<file path="src/rtl/window_monitor_pkg.sv">
// Shared types and helpers for the window monitor.
//   zone_t      : committed / raw zone encoding
//   EVT_*       : bit positions inside the packed event vector
//   zone_event  : maps a committed zone transition to its event pulse
package window_monitor_pkg;

  typedef enum logic [1:0] {
    ZONE_UNKNOWN = 2'd0,
    ZONE_BELOW   = 2'd1,
    ZONE_INSIDE  = 2'd2,
    ZONE_ABOVE   = 2'd3
  } zone_t;

  localparam int EVT_W       = 3;
  localparam int EVT_ENTER   = 0;
  localparam int EVT_EXIT_LO = 1;
  localparam int EVT_EXIT_HI = 2;

  // Only transitions touching INSIDE produce an event; BELOW<->ABOVE and
  // UNKNOWN->BELOW/ABOVE are silent.
  function automatic logic [EVT_W-1:0] zone_event(zone_t from_z, zone_t to_z);
    logic [EVT_W-1:0] e;
    e = '0;
    if (to_z == ZONE_INSIDE && from_z != ZONE_INSIDE) e[EVT_ENTER] = 1'b1;
    else if (from_z == ZONE_INSIDE && to_z == ZONE_BELOW) e[EVT_EXIT_LO] = 1'b1;
    else if (from_z == ZONE_INSIDE && to_z == ZONE_ABOVE) e[EVT_EXIT_HI] = 1'b1;
    return e;
  endfunction

endpackage

</file>
<file path="src/rtl/window_monitor_if.sv">
// Sample stream interface for the window monitor.
//   s_valid : sample valid (producer -> monitor)
//   s_ready : sample ready (monitor -> producer)
//   s_data  : N-bit unsigned sample
// Handshake: a sample transfers on a rising clk edge where s_valid and
// s_ready are both 1; s_data must be stable while s_valid is 1.
interface window_monitor_if #(parameter int N = 32);
  logic         s_valid;
  logic         s_ready;
  logic [N-1:0] s_data;

  modport master (output s_valid, output s_data, input  s_ready);
  modport slave  (input  s_valid, input  s_data, output s_ready);
endinterface

</file>
<file path="src/rtl/window_classify.sv">
// Purely combinational threshold classifier.
//   data_i : sample
//   lo_i   : lower threshold (equal counts as INSIDE)
//   hi_i   : upper threshold (equal counts as INSIDE)
//   zone_o : BELOW if data<lo, else ABOVE if data>hi, else INSIDE
module window_classify
  import window_monitor_pkg::*;
#(
  parameter int N = 32
) (
  input  logic [N-1:0] data_i,
  input  logic [N-1:0] lo_i,
  input  logic [N-1:0] hi_i,
  output zone_t        zone_o
);

  logic lt;
  logic gt;

  assign lt = data_i < lo_i;
  assign gt = data_i > hi_i;

  // lt wins over gt so a misconfigured window (lo>hi) still gives one answer.
  always_comb begin
    if (lt)      zone_o = ZONE_BELOW;
    else if (gt) zone_o = ZONE_ABOVE;
    else         zone_o = ZONE_INSIDE;
  end

endmodule

</file>
<file path="src/rtl/window_monitor.sv">
// Debounced window comparator.
//   clk, rstn         : clock, synchronous active-low reset
//   s (slave)         : sample stream, never back-pressures
//   thr_lo, thr_hi    : inclusive window thresholds
//   debounce          : extra agreeing samples required before a commit
//   zone              : committed zone (zone_t encoding)
//   evt_enter         : pulse on commit into INSIDE
//   evt_exit_lo/hi    : pulse on INSIDE->BELOW / INSIDE->ABOVE
//   cfg_err           : registered thr_lo > thr_hi
// Optional (WINDOW_MONITOR_MINMAX_EN): minmax_clr, min_val, max_val track
// the extrema of every stage-1 sample.
// Pipeline: stage 1 registers the raw zone, stage 2 debounces and commits,
// so with debounce=0 a sample accepted at t is reflected in zone at t+2.
module window_monitor
  import window_monitor_pkg::*;
#(
  parameter int N          = 32,
  parameter int DEBOUNCE_W = 4
) (
  input  logic                  clk,
  input  logic                  rstn,
  window_monitor_if.slave       s,
  input  logic [N-1:0]          thr_lo,
  input  logic [N-1:0]          thr_hi,
  input  logic [DEBOUNCE_W-1:0] debounce,
  output logic [1:0]            zone,
  output logic                  evt_enter,
  output logic                  evt_exit_lo,
  output logic                  evt_exit_hi,
  output logic                  cfg_err
`ifdef WINDOW_MONITOR_MINMAX_EN
  ,
  input  logic                  minmax_clr,
  output logic [N-1:0]          min_val,
  output logic [N-1:0]          max_val
`endif
);

  logic                  s_ready_q;
  logic                  v1_q;
  zone_t                 raw1_q;
  logic                  cfg_err_q;
  zone_t                 zone_q;
  zone_t                 cand_q, cand_d;
  logic [DEBOUNCE_W-1:0] run_q, run_d, run_inc;
  logic [EVT_W-1:0]      evt_q;
  logic                  commit;
  logic                  accept;
  zone_t                 raw_c;

  assign accept    = s.s_valid & s_ready_q;
  assign s.s_ready = s_ready_q;

  window_classify #(.N(N)) u_classify (
    .data_i (s.s_data),
    .lo_i   (thr_lo),
    .hi_i   (thr_hi),
    .zone_o (raw_c)
  );

  // The candidate is always the most recent raw zone seen by stage 2, so a
  // sample matching the committed zone breaks a run and a new run must
  // start from scratch. A config error drops the candidate back to zone.
  always_comb begin
    run_inc = (run_q == '1) ? run_q : run_q + DEBOUNCE_W'(1);
    run_d   = run_q;
    cand_d  = cand_q;
    commit  = 1'b0;
    if (cfg_err_q) begin
      run_d  = '0;
      cand_d = zone_q;
    end else if (v1_q) begin
      cand_d = raw1_q;
      if (raw1_q == zone_q) begin
        run_d = '0;
      end else begin
        run_d = (raw1_q == cand_q) ? run_inc : '0;
        if (run_d >= debounce) begin
          commit = 1'b1;
          run_d  = '0;
        end
      end
    end
  end

  always_ff @(posedge clk) begin
    if (!rstn) begin
      s_ready_q <= 1'b0;
      v1_q      <= 1'b0;
      raw1_q    <= ZONE_UNKNOWN;
      cfg_err_q <= 1'b0;
      zone_q    <= ZONE_UNKNOWN;
      cand_q    <= ZONE_UNKNOWN;
      run_q     <= '0;
      evt_q     <= '0;
    end else begin
      s_ready_q <= 1'b1;
      v1_q      <= accept;
      raw1_q    <= raw_c;
      cfg_err_q <= thr_lo > thr_hi;
      cand_q    <= cand_d;
      run_q     <= run_d;
      evt_q     <= '0;
      if (commit) begin
        zone_q <= raw1_q;
        evt_q  <= zone_event(zone_q, raw1_q);
      end
    end
  end

  assign zone        = zone_q;
  assign evt_enter   = evt_q[EVT_ENTER];
  assign evt_exit_lo = evt_q[EVT_EXIT_LO];
  assign evt_exit_hi = evt_q[EVT_EXIT_HI];
  assign cfg_err     = cfg_err_q;

`ifdef WINDOW_MONITOR_MINMAX_EN
  logic [N-1:0] data1_q;
  logic [N-1:0] min_q;
  logic [N-1:0] max_q;

  // Extrema follow the stage-1 sample, independent of cfg_err. A clear in
  // the same cycle as a stage-1 sample seeds both extrema with it.
  always_ff @(posedge clk) begin
    if (!rstn) begin
      data1_q <= '0;
      min_q   <= '1;
      max_q   <= '0;
    end else begin
      data1_q <= s.s_data;
      if (minmax_clr && v1_q) begin
        min_q <= data1_q;
        max_q <= data1_q;
      end else if (minmax_clr) begin
        min_q <= '1;
        max_q <= '0;
      end else if (v1_q) begin
        if (data1_q < min_q) min_q <= data1_q;
        if (data1_q > max_q) max_q <= data1_q;
      end
    end
  end

  assign min_val = min_q;
  assign max_val = max_q;
`endif

endmodule

</file>
<file path="src/flat_wrapper.sv">
// flat-port wrapper written by rule: the top's interface ports become plain ports
module window_monitor_flat import window_monitor_pkg::*;
#(
  parameter int N          = 32,
  parameter int DEBOUNCE_W = 4
)
  (clk, rstn, thr_lo, thr_hi, debounce, zone, evt_enter, evt_exit_lo, evt_exit_hi, cfg_err, s_s_valid, s_s_data, s_s_ready);
  window_monitor_if #(.N(N)) s_i ();
  input  logic clk;
  input  logic rstn;
  input  logic [N-1:0] thr_lo;
  input  logic [N-1:0] thr_hi;
  input  logic [DEBOUNCE_W-1:0] debounce;
  output logic [1:0] zone;
  output logic evt_enter;
  output logic evt_exit_lo;
  output logic evt_exit_hi;
  output logic cfg_err;
  input wire logic [$bits(s_i.s_valid)-1:0] s_s_valid;
  input wire logic [$bits(s_i.s_data)-1:0] s_s_data;
  output wire logic [$bits(s_i.s_ready)-1:0] s_s_ready;
  assign s_i.s_valid = s_s_valid;
  assign s_i.s_data = s_s_data;
  assign s_s_ready = s_i.s_ready;
  window_monitor #(.N(N), .DEBOUNCE_W(DEBOUNCE_W)) u_core (.clk(clk), .rstn(rstn), .s(s_i), .thr_lo(thr_lo), .thr_hi(thr_hi), .debounce(debounce), .zone(zone), .evt_enter(evt_enter), .evt_exit_lo(evt_exit_lo), .evt_exit_hi(evt_exit_hi), .cfg_err(cfg_err));
endmodule
</file>
<file path="config.mk">
export PLATFORM = asap7
export DESIGN_NAME = window_monitor_flat
export DESIGN_NICKNAME = d
export VERILOG_FILES = /design/src/rtl/window_monitor_pkg.sv /design/src/rtl/window_monitor_if.sv /design/src/rtl/window_classify.sv /design/src/rtl/window_monitor.sv /design/src/flat_wrapper.sv
export SDC_FILE = /design/constraint.sdc
export NUM_CORES = 1
export LEC_CHECK = 0
export ABC_AREA = 1
export BUFFER_PORTS_ARGS = -buffer_cell BUFx2_ASAP7_75t_R
export CAP_MARGIN = 20
export CORE_MARGIN = 1
export CORE_UTILIZATION = 55
export CORNER = WC
export DETAILED_ROUTE_END_ITERATION = 8
export HOLD_SLACK_MARGIN = 15.0
export PLACE_DENSITY = 0.83
export SLEW_MARGIN = 20
export SYNTH_ARGS = -nofsm -noshare
export SYNTH_HDL_FRONTEND = slang
export SYNTH_SLANG_ARGS = --single-unit
</file>
<file path="constraint.sdc">
# times in ps, capacitances in fF
create_clock -name clk -period 460 [get_ports clk]
set_input_delay 23 -clock clk [delete_from_list [all_inputs] [get_ports clk]]
set_output_delay 23 -clock clk [all_outputs]
set_load 1 [all_outputs]
</file>
<file path="asap7_excerpts/config.mk">
# From asap7/config.mk (excerpt)
# The design's config.mk overrides what is set with ?=.
export DONT_USE_CELLS          = *x1p*_ASAP7* *xp*_ASAP7*
export DONT_USE_CELLS          += SDF* ICG*
export IO_PLACER_H             ?= M4
export IO_PLACER_V             ?= M5
export MIN_ROUTING_LAYER       ?= M2
export MIN_CLK_ROUTING_LAYER   ?= M4
export MAX_ROUTING_LAYER       ?= M7
</file>
<file path="asap7_excerpts/tech.lef">
# From asap7/lef/asap7_tech_1x_201209.lef (excerpt)
LAYER M2
  TYPE ROUTING ;
  DIRECTION HORIZONTAL ;
  WIDTH 0.018 ;
  PITCH 0.045 0.036 ;
END M2
LAYER M3
  TYPE ROUTING ;
  DIRECTION VERTICAL ;
  PITCH 0.036 ;
  WIDTH 0.018 ;
END M3
LAYER M4
  TYPE ROUTING ;
  DIRECTION HORIZONTAL ;
  PITCH 0.048 ;
  WIDTH 0.024 ;
END M4
LAYER M5
  TYPE ROUTING ;
  DIRECTION VERTICAL ;
  PITCH 0.048 ;
  WIDTH 0.024 ;
END M5
LAYER M6
  TYPE ROUTING ;
  DIRECTION HORIZONTAL ;
  PITCH 0.064 ;
  WIDTH 0.032 ;
END M6
LAYER M7
  TYPE ROUTING ;
  DIRECTION VERTICAL ;
  PITCH 0.064 ;
  WIDTH 0.032 ;
  TYPE ROUTING ;
  DIRECTION VERTICAL ;
END M7
# From asap7/lef/asap7sc7p5t_28_R_1x_220121a.lef (excerpt)
SITE asap7sc7p5t
  CLASS CORE ;
  SIZE 0.054 BY 0.270 ;
END asap7sc7p5t
</file>
<file path="asap7_excerpts/setRC.tcl">
# From asap7/setRC.tcl (excerpt)
# Resistance in kohm and capacitance in fF, per um of wire. Final timing uses extracted values instead.
set_layer_rc -layer M2 -resistance 4.62311E-02 -capacitance 1.84542E-01
set_layer_rc -layer M3 -resistance 3.63251E-02 -capacitance 1.53955E-01
set_layer_rc -layer M4 -resistance 2.03083E-02 -capacitance 1.89434E-01
set_layer_rc -layer M5 -resistance 1.93005E-02 -capacitance 1.71593E-01
set_layer_rc -layer M6 -resistance 1.18619E-02 -capacitance 1.76146E-01
set_layer_rc -layer M7 -resistance 1.25311E-02 -capacitance 1.47030E-01
set_wire_rc -signal -resistance 3.23151E-02 -capacitance 1.73323E-01
set_wire_rc -clock -resistance 5.13971E-02 -capacitance 1.44549E-01
</file>
<file path="asap7_excerpts/cells.lib">
/* Excerpt of the cell library that the flow read, with its values unchanged. Cells: for some kinds
   of gate, the type with the most instances after synthesis (run 1). Some cells of the worst setup
   path after synthesis (run 1) are included. Delay tables are given for some arcs of that path. The
   other tables are samples, cut to their first index points. All files have the units and
   conditions of the first. Everything else is left out. */
/* asap7/lib/NLDM/asap7sc7p5t_AO_RVT_SS_nldm_211120.lib.gz */
library (asap7sc7p5t_AO_RVT_SS_nldm_211120) {
  delay_model : table_lookup;
  capacitive_load_unit (1,ff);
  leakage_power_unit : "1pW";
  time_unit : "1ps";
  voltage_unit : "1V";
  input_threshold_pct_fall : 50;
  input_threshold_pct_rise : 50;
  nom_temperature : 100;
  nom_voltage : 0.63;
  output_threshold_pct_fall : 50;
  output_threshold_pct_rise : 50;
  slew_lower_threshold_pct_fall : 10;
  slew_lower_threshold_pct_rise : 10;
  slew_upper_threshold_pct_fall : 90;
  slew_upper_threshold_pct_rise : 90;
  operating_conditions (PVT_0P63V_100C) {
    process : 1;
    temperature : 100;
    voltage : 0.63;
  }
  cell (AOI21x1_ASAP7_75t_R) {
    area : 0.11664;
    leakage_power () {
      value : 1808.77;
    }
    pin (Y) {
      direction : output;
      function : "(!A1 * !B) + (!A2 * !B)";
      max_capacitance : 23.04;
    }
    pin (A1) {
      direction : input;
      capacitance : 1.02945;
      rise_capacitance : 1.02081;
      fall_capacitance : 1.02945;
    }
    pin (A2) {
      direction : input;
      capacitance : 0.885352;
      rise_capacitance : 0.885352;
      fall_capacitance : 0.883103;
    }
    pin (B) {
      direction : input;
      capacitance : 1.06635;
      rise_capacitance : 1.06635;
      fall_capacitance : 1.06424;
    }
  }
}
/* asap7/lib/NLDM/asap7sc7p5t_INVBUF_RVT_SS_nldm_220122.lib.gz */
library (asap7sc7p5t_INVBUF_RVT_SS_nldm_211120) {
  cell (INVx1_ASAP7_75t_R) {
    area : 0.04374;
    leakage_power () {
      value : 707.158;
    }
    pin (Y) {
      direction : output;
      function : "!A";
      max_capacitance : 46.08;
    }
    pin (A) {
      direction : input;
      capacitance : 0.578766;
      rise_capacitance : 0.578766;
      fall_capacitance : 0.578112;
    }
  }
}
/* asap7/lib/NLDM/asap7sc7p5t_SIMPLE_RVT_SS_nldm_211120.lib.gz */
library (asap7sc7p5t_SIMPLE_RVT_SS_nldm_211120) {
  lu_table_template (delay_template_7x7_x1) {
    variable_1 : input_net_transition;
    variable_2 : total_output_net_capacitance;
  }
  power_lut_template (power_template_7x7_x1) {
    variable_1 : input_transition_time;
    variable_2 : total_output_net_capacitance;
  }
  cell (AND2x2_ASAP7_75t_R) {
    area : 0.08748;
    pin (Y) {
      direction : output;
      function : "(A * B)";
      max_capacitance : 92.16;
      timing () {
        related_pin : "B";
        timing_sense : positive_unate;
        timing_type : combinational;
        cell_fall (delay_template_7x7_x1) {
          index_1 ("5, 10, 20, 40, 80, 160, 320");
          index_2 ("1.44, 2.88, 5.76, 11.52, 23.04, 46.08, 92.16");
          values ( \
            "28.4799, 33.1928, 41.1152, 55.6228, 83.7529, 139.663, 251.243", \
            "30.1334, 34.8366, 42.7967, 57.3146, 85.4659, 141.352, 252.937", \
            "33.7086, 38.4094, 46.3877, 60.9097, 89.1309, 145.002, 256.54", \
            "40.9098, 45.5245, 53.4123, 67.8477, 96.0312, 151.862, 263.44", \
            "52.0512, 57.0897, 65.2995, 79.9126, 107.983, 163.351, 274.894", \
            "67.3305, 72.7524, 81.4372, 96.4364, 124.595, 180.207, 290.629", \
            "87.5312, 93.6967, 103.125, 118.586, 147.11, 203.057, 314.595" \
          );
        }
      }
    }
    pin (A) {
      direction : input;
      capacitance : 0.447496;
      rise_capacitance : 0.447496;
      fall_capacitance : 0.437154;
    }
    pin (B) {
      direction : input;
      capacitance : 0.490388;
      rise_capacitance : 0.489888;
      fall_capacitance : 0.490388;
    }
  }
  cell (NAND2x1_ASAP7_75t_R) {
    area : 0.08748;
    leakage_power () {
      value : 1019.9;
    }
    pin (Y) {
      direction : output;
      function : "(!A) + (!B)";
      max_capacitance : 46.08;
      internal_power () {
        related_pin : "B";
        rise_power (power_template_7x7_x1) {
          index_1 ("5, 10");
          index_2 ("0.72, 1.44, 2.88");
          values ( \
            "0.154834, 0.159677, 0.1632", \
            "0.148475, 0.154539, 0.158739" \
          );
        }
      }
    }
    pin (A) {
      direction : input;
      capacitance : 0.924899;
      rise_capacitance : 0.924899;
      fall_capacitance : 0.89242;
    }
    pin (B) {
      direction : input;
      capacitance : 0.924444;
      rise_capacitance : 0.924352;
      fall_capacitance : 0.924444;
    }
  }
  cell (NOR2x1_ASAP7_75t_R) {
    area : 0.08748;
    leakage_power () {
      value : 1352.53;
    }
    pin (Y) {
      direction : output;
      function : "(!A * !B)";
      max_capacitance : 46.08;
      internal_power () {
        related_pin : "B";
        rise_power (power_template_7x7_x1) {
          index_1 ("5, 10");
          index_2 ("0.72, 1.44");
          values ( \
            "0.179063, 0.181669", \
            "0.174262, 0.177388" \
          );
        }
      }
    }
    pin (A) {
      direction : input;
      capacitance : 0.940205;
      rise_capacitance : 0.913092;
      fall_capacitance : 0.940205;
    }
    pin (B) {
      direction : input;
      capacitance : 0.955654;
      rise_capacitance : 0.955654;
      fall_capacitance : 0.953931;
    }
  }
  cell (NOR2x2_ASAP7_75t_R) {
    area : 0.1458;
    pin (Y) {
      direction : output;
      function : "(!A * !B)";
      max_capacitance : 92.16;
      timing () {
        related_pin : "A";
        timing_sense : negative_unate;
        timing_type : combinational;
        cell_rise (delay_template_7x7_x1) {
          index_1 ("5, 10, 20, 40, 80, 160, 320");
          index_2 ("1.44, 2.88, 5.76, 11.52, 23.04, 46.08, 92.16");
          values ( \
            "13.8125, 18.4854, 27.7118, 46.0652, 82.7223, 156.005, 302.514", \
            "15.4182, 20.1236, 29.3845, 47.7705, 84.4454, 157.737, 304.25", \
            "18.1916, 22.9273, 32.2233, 50.6176, 87.362, 160.612, 307.13", \
            "21.93, 27.5243, 37.4009, 55.7783, 92.4394, 165.945, 312.416", \
            "26.4577, 33.5723, 45.5612, 66.0357, 102.86, 176.222, 322.419", \
            "30.943, 40.4362, 55.9576, 81.1861, 122.579, 196.079, 342.571", \
            "34.2007, 47.1207, 68.312, 101.041, 152.147, 235.836, 381.872" \
          );
        }
      }
    }
    pin (A) {
      direction : input;
      capacitance : 1.81013;
      rise_capacitance : 1.75854;
      fall_capacitance : 1.81013;
    }
    pin (B) {
      direction : input;
      capacitance : 1.92722;
      rise_capacitance : 1.92722;
      fall_capacitance : 1.9247;
    }
  }
}
</file>
## Word level (Yosys, flattened, before mapping)

Index checks and enable logic that the tools add are counted.

- Register bits after elaboration: 16
- Input port bits: 103
- Output and inout bits: 7
- Word-level logic and storage cells: 52

- $add $sub $neg: 1
- Order comparisons: 4
- Equal/unequal tests: 8
- Muxes and demuxes: 16
- Bitwise operators: 3
- Reduce and logical (&&, ||, !) cells: 9

Operators by type and width:

| kind | count |
|---|---|
| 32-bit greater-than comparator | 2 |
| 32-bit < comparator | 1 |
| 4-bit 2-to-1 mux | 4 |
| 1-bit 2-to-1 mux | 10 |
| 2-bit equality test, second input constant | 3 |
| 4-bit by 1-bit adder with 4-bit output, second input constant | 1 |
| 2-bit equality test | 2 |
| 4-bit equality test, second input constant | 1 |
| 4-bit >= comparator | 1 |
| 2-bit 2-to-1 mux | 2 |
| 2-bit OR reduction | 2 |
| 4-bit OR reduction | 1 |
| 1-bit logical AND | 3 |
| 3-bit OR reduction | 1 |
| 2-bit by 1-bit equality test with 1-bit output, second input constant | 1 |
| 2-bit != test, second input constant | 1 |
| 1-bit NOT | 2 |
| 2-bit AND reduction | 1 |
| 2-bit nonzero test | 1 |
| 1-bit bitwise AND | 1 |

## Depth between registers and ports, before layout

Gate-level depths: netlist (run 1).

- Word-level depth: 10
- Mapped depth: 11
- Gate-level depth less buffers: 11

## Modules after synthesis

A second synthesis (run 1) with hierarchy kept.

- Cell total of the unflattened synthesis: 550
- Area total of the unflattened synthesis: 58.028 µm²

By module, submodules not included:

| module | instances | cells an instance | area an instance (µm²) | sequential area each (µm²) |
|---|---|---|---|---|
| window_classify | 1 | 296 | 30.808 | 0.000 |
| window_monitor | 1 | 254 | 27.221 | 4.666 |

## Worst setup path after synthesis (run 1)

OpenSTA, ideal clock, no wires.

- Path kind: register to register
- Start: register u_core.raw1_q[0]
- End: register u_core.zone_q[0], in the netlist u_core.zone[0]
- Library setup time: 30.0 ps
- Arrival time: 384.0 ps
- Data required time: 430.0 ps
- Setup slack: 46.0 ps
- Cell stages (with the launch flop): 10
- Path buffers: 1
- Clock period less this slack: 414.0 ps
- Cells stage by stage: DFFHQNx1 > XOR2x2 > NOR2x2 > BUFx12f > AOI21x1 > NOR2x1 > OAI21x1 > AOI21x1 > AND2x2 > NOR2x2

- Word-level cells in the longest chain between the ends: 7
- Elaborated cells on any way between the ends: 8
- Classes of those cells: order compare: 1; eq/ne: 2; mux: 5

RTL lines:

| element | RTL line | text |
|---|---|---|
| start: declaration | window_monitor.sv:41 | `zone_t raw1_q;` |
| start signal: assignment | window_monitor.sv:99 | `raw1_q <= raw_c;` |
| 2-bit equality test | window_monitor.sv:77 | `run_d = (raw1_q == cand_q) ? run_inc : '0;` |
| 4-bit 2-to-1 mux | window_monitor.sv:77 |  |
| 4-bit >= comparator | window_monitor.sv:78 | `if (run_d >= debounce) begin` |
| 1-bit 2-to-1 mux | window_monitor.sv:78 |  |
| 1-bit 2-to-1 mux | window_monitor.sv:74 | `if (raw1_q == zone_q) begin` |
| 1-bit 2-to-1 mux | window_monitor.sv:72 | `end else if (v1_q) begin` |
| 1-bit 2-to-1 mux | window_monitor.sv:69 | `if (cfg_err_q) begin` |
| end signal: assignment | window_monitor.sv:105 | `zone_q <= raw1_q;` |
| end: declaration | window_monitor.sv:43 | `zone_t zone_q;` |

Parallel ways exist; a longest one is shown, timed or not.
A chain may end at the register's enable or synchronous reset.

## Worst setup path in the final report (run 1)

- Start: register u_core.run_q[0]
- End: register u_core.evt_q[2]

- Word-level cells in the longest chain between the ends: 10
- Elaborated cells on any way between the ends: 11
- Classes of those cells: add/sub: 1; order compare: 1; eq/ne: 1; mux: 6; bitwise: 1; reduce/logical: 1

RTL lines:

| element | RTL line | text |
|---|---|---|
| start: declaration | window_monitor.sv:45 | `logic [DEBOUNCE_W-1:0] run_q, run_d, run_inc;` |
| start signal: assignment | window_monitor.sv:102 | `run_q <= run_d;` |
| 4-bit by 1-bit adder with 4-bit output / 4-bit equality test (equally long branches) | window_monitor.sv:65 | `run_inc = (run_q == '1) ? run_q : run_q + DEBOUNCE_W'(1);` |
| 4-bit 2-to-1 mux * | window_monitor.sv:65 |  |
| 4-bit 2-to-1 mux * | window_monitor.sv:77 |  |
| 4-bit >= comparator * | window_monitor.sv:78 |  |
| 1-bit 2-to-1 mux * | window_monitor.sv:78 |  |
| 1-bit 2-to-1 mux * | window_monitor.sv:74 |  |
| 1-bit 2-to-1 mux * | window_monitor.sv:72 |  |
| 1-bit 2-to-1 mux * | window_monitor.sv:69 |  |
| 1-bit NOT (no source line) * | -- |  |
| 4-bit OR reduction (no source line) * | -- |  |
| end signal: assignment | window_monitor.sv:106 | `evt_q <= zone_event(zone_q, raw1_q);` |
| end: declaration | window_monitor.sv:46 | `logic [EVT_W-1:0] evt_q;` |

Mark *: on every way between the ends. The rest lies on a longest branch, timed or not.

## Cells and area after synthesis (run 1), for the excerpt's cell types

Cells by type:

| library cell | count | area of all instances (µm²) |
|---|---|---|
| INVx1 | 127 | 5.555 |
| NAND2x1 | 72 | 6.299 |
| NOR2x1 | 65 | 5.686 |
| AOI21x1 | 35 | 4.082 |
| AND2x2 | 16 | 1.400 |
| NOR2x2 | 3 | 0.437 |
| types not in the excerpt (24) | 229 | 32.193 |
| total | 547 | 55.652 |

## Slew, load and delay along the worst setup path after synthesis (run 1)

OpenSTA, ideal clock, no wires.

- Path kind: register to register
- Launch clock arrival: 0.0 ps

Arcs:

| library cell | arc | edge in and out | input transition (ps) | load (fF) | arc delay (ps) |
|---|---|---|---|---|---|
| DFFHQNx1 | CLK to QN | rise to fall | 0.0 | 3.68 | 93.8 |
| XOR2x2 | B to Y | fall to rise | 62.4 | 1.93 | 67.5 |
| NOR2x2 | B to Y | rise to fall | 24.4 | 3.24 | 21.8 |
| BUFx12f | A to Y | fall to fall | 25.6 | 9.32 | 33.1 |
| AOI21x1 | A1 to Y | fall to rise | 16.2 | 0.91 | 18.5 |
| NOR2x1 | A to Y | rise to fall | 25.9 | 2.04 | 26.3 |
| OAI21x1 | A1 to Y | fall to rise | 30.2 | 0.89 | 23.4 |
| AOI21x1 | A2 to Y | rise to fall | 28.9 | 5.03 | 36.2 |
| AND2x2 | B to Y | fall to fall | 63.1 | 1.81 | 48.6 |
| NOR2x2 | A to Y | fall to rise | 18.7 | 0.52 | 14.8 |

- Arrival time: 384.0 ps
- Data required time: 430.0 ps
- Setup slack: 46.0 ps

==> results.json, run 1 <==
{
  "power_density_nw_per_um2": 2340,
  "path_class": "reg -> reg",
  "synth_area_leaders": "NAND2x1, NOR2x1, INVx1, XOR2x2, DFFHQNx1",
  "drc_errors": 0,
  "seq_area_frac_synth": 0.0838,
  "p_leak_nw": 665,
  "yosysWarnings": 1,
  "routed_wl_um": 1080,
  "p_int_mw": 0.0899,
  "synth_cells": 547,
  "critPathLaunchType": "register",
  "cts_buffer_depth": 2,
  "grt_use_m2": 0.173,
  "cts_setup_buffers": 0,
  "sw_frac_of_total": 0.413,
  "busiest_layer": "M3",
  "clk_pin_slew_worst_paths_ps": 45,
  "drv_slew": 0,
  "holdPathEnd": "u_core.cfg_err",
  "p_seq_frac": 0.220,
  "num_vias": 4535,
  "syn2layout_area_growth_pct": 18.7,
  "outcome": "finished, final reports clean",
  "cts_tree": "built",
  "mostFrequentLayoutCell": "INVx1",
  "ios": 110,
  "drt_iter0_markers": 48,
  "grt_usage": 0.0920,
  "dr.pass1.iters": 3,
  "fin_setup_tns_ps": 0,
  "mostFrequentLayoutCells": "INVx1, BUFx2, NAND2x1",
  "rrSetupSlack_ps": 25,
  "period_needed_ps": 435,
  "wire_per_inst_um": 1.47,
  "cts_sinks": 16,
  "syn-cell-area_um2": 55.7,
  "place_congestion": 0.562,
  "hold_violations": 0,
  "rsz0062_at_grt": "no",
  "fin_cells": 735,
  "insertedDiodeCount": 0,
  "holdPathStages": 6,
  "synth_cell_types": 30,
  "relSlewSlack": 0.698,
  "root_buffer": "BUFx2",
  "dieArea_um2": 145,
  "port_buffers": 109,
  "place_inst": 726,
  "hold_path_class": "in -> reg",
  "ir_drop_mv": 1.22,
  "ant_nets": 0,
  "cp_max_fo": 7,
  "initial_utilization": 0.573,
  "setup_viol": 0,
  "dpl_cell_area_um2": 65.4,
  "r2r_cells": 7,
  "grt_pass1_wl_um": 1860,
  "worstMarginPinSlew_ps": 96.6,
  "reg2reg_to": "u_core.evt_q[2]",
  "synth_top_area_cell": "NAND2x1",
  "finClkSkew_ps": 6.01,
  "rows": 36,
  "switching_power_mw": 0.0637,
  "postSynthAreaPerCell_um2": 0.102,
  "cts_made_buffers": 3,
  "cp.required_ps": 506,
  "die_x_um": 12.1,
  "dp_hpwl_um": 1010,
  "die_h_um": 12.1,
  "ys_ff_latch": 16,
  "worst_slack_ps": 24.8,
  "r2r_start": "u_core.run_q[0]",
  "synth_top_cell_area_share": 0.113,
  "pwr-share-clk": 0.120,
  "hold-worst-slack_ps": 33.2,
  "nFillCells": 611,
  "placeableCoreArea_um2": 97.1,
  "grt-ovfl-total": 0,
  "first_global_vias": 4624,
  "grt_util_m4": 0.0269,
  "min_from": "thr_hi[24]",
  "cts.htree.levels": 1,
  "grt_max_degree": 12,
  "clock_latency_ps": 65,
  "ys_async_sr_fraction": 0,
  "synth_flop_cell": "DFFHQNx1",
  "viasPerCell": 6.17,
  "crit_path_end_kind": "register",
  "dp_slack_ps": 26.9,
  "drv_cap": 0,
  "synth_fp_nets": 650,
  "power_frac_comb": 0.660,
  "arrival_ps": 481,
  "fmax_ghz": 2.30,
  "finalCritPeriodShare": 0.946,
  "final_cell_area_um2": 66.1,
  "nets": 767,
  "drive_above_1_share": 0.371,
  "m3_usage": 0.209
}
-- metrics by stage --
step | power (mW) | utilization
CTS | 0.155 | 0.680
detailed placement | 0.137 | 0.673
global placement | 0.135 | 0.673
global route | 0.161 | 0.680
finish | 0.154 | 0.680
floorplan | 0.112 | -
-- power groups by stage --
| stage | registers, mW | logic [mW] | clock network [mW] |
|---|---|---|---|
| 6_report | 0.0340 | 0.102 | 0.0185 |
| 5_1_grt | 0.0340 | 0.107 | 0.0198 |
| 4_1_cts | 0.0340 | 0.102 | 0.0186 |
| 3_5_place_dp | 0.0353 | 0.102 | 0 |
| 3_3_place_gp | 0.0353 | 0.0998 | 0 |
| 2_1_floorplan | 0.0355 | 0.0760 | 0 |
-- worst max-delay path: stages, from the launching register on --
cell and delay, ps:
DFFHQNx1 114, XNOR2x2 70, NAND2x1 42, AOI21x1 26, NOR2x1 32, OAI21x1 20
AOI21x1 52, AND3x2 60
-- worst max path at each step --
stage / slack [ps] / startpoint / end / cells past startpoint
5_1_grt: 7 / u_core.run_q[0] / u_core.evt_q[2] / 7
3_3_place_gp: 37 / u_core.run_q[0] / u_core.evt_q[2] / 7
6_report: 25 / u_core.run_q[0] / u_core.evt_q[2] / 7
2_1_floorplan: 46 / u_core.raw1_q[0] / u_core.zone[0] / 9
3_5_place_dp: 27 / u_core.run_q[0] / u_core.evt_q[2] / 7
4_1_cts: 23 / u_core.run_q[0] / u_core.evt_q[2] / 7
-- what timing repair did --
action / 4_1_cts / 5_1_grt
hold buffers: 5 / 0
setup endpoints to repair: 0 / 0
resized for setup: 0 / 0
hold endpoints to repair: 7 / 0
-- cell usage after synthesis (all sizes together) (3+ instances only) --
master    n
XNOR2    16
OAI21    27
AOI21    35
NOR3      3
OA21     14
AND3     18
XOR2     33
AOI22    14
INV     128
NOR2     68
MAJ      24
OR2      10
OA22      4
NAND3    20
OR3       7
AND2     16
AO21      8
DFFHQN   16
NAND2    72
BUF       5
AO22      4
-- metal layers --
layer | vias to the layer above | wire length [µm] | part of all wire
M5 | 0 | 70 | 0.065
M1 | 1948 | - | -
M4 | 69 | 79 | 0.073
M6 | 0 | 0 | 0
M2 | 2334 | 361 | 0.34
M3 | 184 | 566 | 0.53
M7 | - | 0 | 0
-- registers in the layout (all words and copies together) (netlist names) --
signal            count
u_core.v1_q           1
u_core.s.s_ready      1
u_core.run_q          4
u_core.evt_q          3
u_core.raw1_q         2
u_core.cand_q         2
u_core.cfg_err        1
u_core.zone           2
-- layout make-up --
cell class,count,area (µm²),area share
clock buffer,4,0.335,0.00508
inverter,128,5.61,0.0850
multi-input combinational,398,44.8,0.678
sequential,16,4.67,0.0706
tap,72,2.10,0.0318
timing repair buffer,117,8.53,0.129
-- cell families (layout without fill, tap and decap cells) --
logic type                 count (synthesis)  after routing  share of synthesized area
adders and majority gates                 24             24                     0.0566
xor gates and xnor gates                  49             49                      0.141
and+or+nand+nor                          217            217                      0.378
AOI/OAI and AO/OA                        108            108                      0.229
DFF                                       16             16                     0.0838
buffers and inverters                    133            249                      0.111
Power figures use the tool's default switching activity.
==> run 2: changes to the inputs <==
Settings changed: CORE_ASPECT_RATIO set to 1.4.
==> results.json, run 2 (synthesis results as in run 1) <==
{
  "grt_usage": 0.0931,
  "crit_top_cell": "AOI21x1",
  "crit_path_end_kind": "register",
  "place_congestion": 0.528,
  "grt-ovfl-total": 0,
  "die_x_um": 10.5,
  "cp_num_buf_inv": 0,
  "regMostFlops": "u_core.run_q",
  "power_density_nw_per_um2": 2320,
  "largest_register_ffs": 4,
  "period_needed_ps": 427,
  "drive_above_1_share": 0.369,
  "port_buffers": 109,
  "dp_hpwl_um": 1020,
  "fin_setup_tns_ps": 0,
  "power_frac_comb": 0.658,
  "wl_m3_um": 597,
  "p_int_mw": 0.0909,
  "dp_slack_ps": 29.6,
  "reg_top3": "u_core.run_q x4, u_core.evt_q x3",
  "cp_cell_sequence": "XNOR2x2 -> NAND2x1 -> AOI21x1 -> NOR2x1 -> OAI21x1 -> AOI21x1 -> AND3x2",
  "post_cts_resized": 0,
  "pwr-share-clk": 0.119,
  "crit_end": "u_core.evt_q[2]",
  "r2r_start": "u_core.run_q[0]",
  "cts_tree": "built",
  "crit_start": "u_core.run_q[0]",
  "worstMarginPinSlew_ps": 135,
  "grt_pass1_wl_um": 1850,
  "cp_slowest_stage_delay_ps": 109,
  "path_delay_family": "simple AND/OR/NAND/NOR gates",
  "setup_viol": 0,
  "rsz0062_at_grt": "no",
  "grt_max_degree": 12,
  "cts_made_buffers": 3,
  "r2r_cells": 7,
  "fmax_ghz": 2.34,
  "dpl_cell_area_um2": 65.7,
  "drt_iter0_markers": 39,
  "wire_per_inst_um": 1.42,
  "utilization": 0.679,
  "drv_slew": 0,
  "rrSetupSlack_ps": 33,
  "cp_max_fo": 7,
  "cts_sinks": 16,
  "hold_path_class": "in -> reg",
  "arrival_ps": 479,
  "mostFrequentLayoutCells": "INVx1, BUFx2, NAND2x1",
  "finalCritPeriodShare": 0.928,
  "die_h_um": 13.9,
  "outcome": "finished, final reports clean",
  "p_leak_nw": 664,
  "rows": 43,
  "cts_buffer_depth": 2,
  "placeableCoreArea_um2": 97.8,
  "num_vias": 4361,
  "critPathSlowestCell": "DFFHQNx1",
  "wl_m4_um": 80,
  "clk_pin_slew_worst_paths_ps": 26,
  "viasPerCell": 5.84,
  "root_buffer": "BUFx4",
  "relSlewSlack": 0.578,
  "switching_power_mw": 0.0624,
  "worst-path-stages": 7,
  "ios": 110,
  "initial_utilization": 0.569,
  "final_cell_area_um2": 66.4,
  "drv_cap": 0,
  "cp.required_ps": 513,
  "clock_latency_ps": 71,
  "dieArea_um2": 146,
  "dr.pass1.iters": 3,
  "ir_drop_mv": 1.21,
  "drc_errors": 0,
  "reg2reg_to": "u_core.evt_q[2]",
  "p_seq_frac": 0.223,
  "path_class": "reg -> reg",
  "mostFrequentLayoutCell": "INVx1",
  "syn2layout_area_growth_pct": 19.3,
  "nets": 766,
  "finClkSkew_ps": 3.96,
  "first_global_vias": 4783,
  "hold_violations": 0,
  "insertedDiodeCount": 0,
  "ant_nets": 0,
  "routed_wl_um": 1060,
  "cts.htree.levels": 1,
  "critPathLaunchType": "register",
  "worst_slack_ps": 33.2,
  "sw_frac_of_total": 0.405,
  "wl_m2_um": 314,
  "hold-worst-slack_ps": 33.4
}
[run 2: worst min-delay path by stage]
stage,startpoint,end,depth (start not counted)
finish,rstn,u_core.cfg_err,4
global route,rstn,u_core.cfg_err,4
CTS,rstn,u_core.cfg_err,4
detailed placement,s_s_valid,u_core.v1_q,2
global placement,s_s_valid,u_core.v1_q,2
floorplan,rstn,u_core.s.s_ready,0
[run 2: timing repair]
action,4_1_cts,5_1_grt
hold endpoints to repair,7,0
setup buffers,0,0
hold buffers,5,0
[run 2: power groups by stage]
stage | logic, mW | clock network, mW | registers, mW
finish | 0.101 | 0.0183 | 0.0344
global route | 0.107 | 0.0192 | 0.0345
CTS | 0.102 | 0.0184 | 0.0344
detailed placement | 0.101 | 0 | 0.0356
global placement | 0.0996 | 0 | 0.0355
floorplan | 0.0760 | 0 | 0.0355
[run 2: layout make-up]
cell class | instances | area, µm²
fillers | 578 | 31.4
well taps | 86 | 2.51
multi-input cells | 398 | 44.8
inverters | 128 | 5.61
repair buffers | 116 | 8.46
flip-flops and latches | 16 | 4.67
clock buffers | 3 | 0.306
[run 2: routing by layer]
layer  vias to the layer above  track usage  part of all wire
M7                           -            0                 0
M6                           0            0                 0
M5                           0       0.0356             0.062
M4                          59       0.0316             0.076
M3                         162        0.229              0.56
M2                        2195        0.148              0.30
M1                        1945            -                 -
[run 2: per-stage QoR]
step,std cells,total power [mW]
final,747,0.154
after CTS,747,0.155
after global routing,747,0.161
after global placement,739,0.135
after detailed placement,739,0.137
after floorplan,547,0.112
[run 2: worst min-delay path, cell delays in order]
cell,delay (ps)
BUFx2,24
BUFx2,45
OAI21x1,18
AOI21x1,13
==> run 3: changes to the inputs <==
Settings changed: PLACE_DENSITY 0.83 to not set, PLACE_DENSITY_LB_ADDON set to 0.12, TNS_END_PERCENT set to 20.
==> results.json, run 3 (synthesis results as in run 1) <==
{
  "cts_setup_buffers": 0,
  "dieArea_um2": 146,
  "wire_per_inst_um": 1.40,
  "mostFrequentLayoutCell": "INVx1",
  "hold_violations": 0,
  "ios": 110,
  "cts.htree.levels": 1,
  "worstMarginPinSlew_ps": 96.0,
  "path_class": "reg -> reg",
  "placeableCoreArea_um2": 97.8,
  "cts_tree": "built",
  "period_needed_ps": 426,
  "dp_hpwl_um": 1010,
  "clock_latency_ps": 71,
  "ir_drop_mv": 0.809,
  "wl_m2_um": 291,
  "initial_utilization": 0.569,
  "power_density_nw_per_um2": 2320,
  "place_inst": 740,
  "clk_pin_slew_worst_paths_ps": 28,
  "grt_max_degree": 12,
  "die_x_um": 10.5,
  "viasPerCell": 5.84,
  "crit_path_end_kind": "register",
  "drv_slew": 0,
  "r2r_cells": 7,
  "die_h_um": 13.9,
  "cts_buffer_depth": 2,
  "rows": 43,
  "wl_m4_um": 63,
  "dp_slack_ps": 29.0,
  "root_buffer": "BUFx4",
  "drv_cap": 0,
  "finClkSkew_ps": 3.20,
  "drc_errors": 0,
  "first_global_vias": 4687,
  "fmax_ghz": 2.35,
  "cts_made_buffers": 3,
  "grt_usage": 0.0897,
  "nFillCells": 630,
  "hold_path_class": "in -> reg",
  "reg_top3": "u_core.run_q x4, u_core.evt_q x3",
  "place_congestion": 0.572,
  "largest_register_ffs": 4,
  "routed_wl_um": 1050,
  "grt_pass1_wl_um": 1770,
  "drt_iter0_markers": 58,
  "p_leak_nw": 663,
  "cp_max_fo": 7,
  "fin_cells": 747,
  "syn2layout_area_growth_pct": 19.3,
  "fin_setup_tns_ps": 0,
  "critPathLaunchType": "register",
  "worst_slack_ps": 33.6,
  "setup_viol": 0,
  "grt-ovfl-total": 0,
  "regMostFlops": "u_core.run_q",
  "mostFrequentLayoutCells": "INVx1, BUFx2, NAND2x1",
  "relSlewSlack": 0.700,
  "drive_above_1_share": 0.369,
  "dr.pass1.iters": 2,
  "nets": 766,
  "cts_sinks": 16,
  "port_buffers": 109,
  "insertedDiodeCount": 0,
  "outcome": "finished, final reports clean",
  "arrival_ps": 479,
  "wl_m3_um": 618,
  "rsz0062_at_grt": "no",
  "ant_nets": 0,
  "holdPathStages": 4,
  "finalCritPeriodShare": 0.927,
  "num_vias": 4361,
  "cp.required_ps": 513
}
-- run 3: where the power goes --
| group | switching (mW) | internal [mW] |
|---|---|---|
| combinational | 0.0525 | 0.0483 |
| clock | 0.00922 | 0.00920 |
| sequential | 0.000674 | 0.0334 |
| total | 0.0624 | 0.0909 |
-- run 3: layout make-up --
class / count / area (µm²) / share of cell area
well taps: 86 / 2.51 / 0.0378
clock buffers: 3 / 0.306 / 0.00461
flip-flops and latches: 16 / 4.67 / 0.0703
multi-input cells: 398 / 44.8 / 0.675
inverters: 128 / 5.61 / 0.0846
repair buffers: 116 / 8.46 / 0.127
-- run 3: per-stage QoR --
stage	total power [mW]	cell area [µm²]	util	hold slack, ps
floorplan	0.112	55.7	-	6.98
global placement	0.136	65.8	0.672	54.2
detailed placement	0.137	65.8	0.672	54.5
CTS	0.155	66.4	0.679	28.7
global route	0.160	66.4	0.679	32.6
finish	0.154	66.4	0.679	28.8
-- run 3: path summary, 6_finish.rpt --
path	end	start	slack, ps
max	u_core.evt_q[0]	u_core.run_q[0]	34
min	u_core.cfg_err	rstn	29
max reg2reg	u_core.evt_q[0]	u_core.run_q[0]	34
min reg2reg	u_core.v1_q	u_core.s.s_ready	89
-- run 3: critical path, stage by stage (launching register included) --
cell	delay (ps)
DFFHQNx1	109
XNOR2x2	70
NAND2x1	41
AOI21x1	25
NOR2x1	31
OAI21x1	20
AOI21x1	52
AND3x2	60
-- run 3: per-layer routing --
| metal | GRT usage | share of wire | vias up |
|---|---|---|---|
| M5 | 0.0359 | 0.071 | 0 |
| M7 | 0 | 0 | - |
| M6 | 0 | 0 | 0 |
| M3 | 0.230 | 0.59 | 155 |
| M2 | 0.135 | 0.28 | 2190 |
| M1 | - | - | 1945 |
| M4 | 0.0258 | 0.060 | 71 |
-- run 3: repair_timing --
action	CTS	global route
hold buffers	4	0
hold endpoints to repair	8	0
endpoints found under the setup margin	0	0
gates resized for setup	0	0
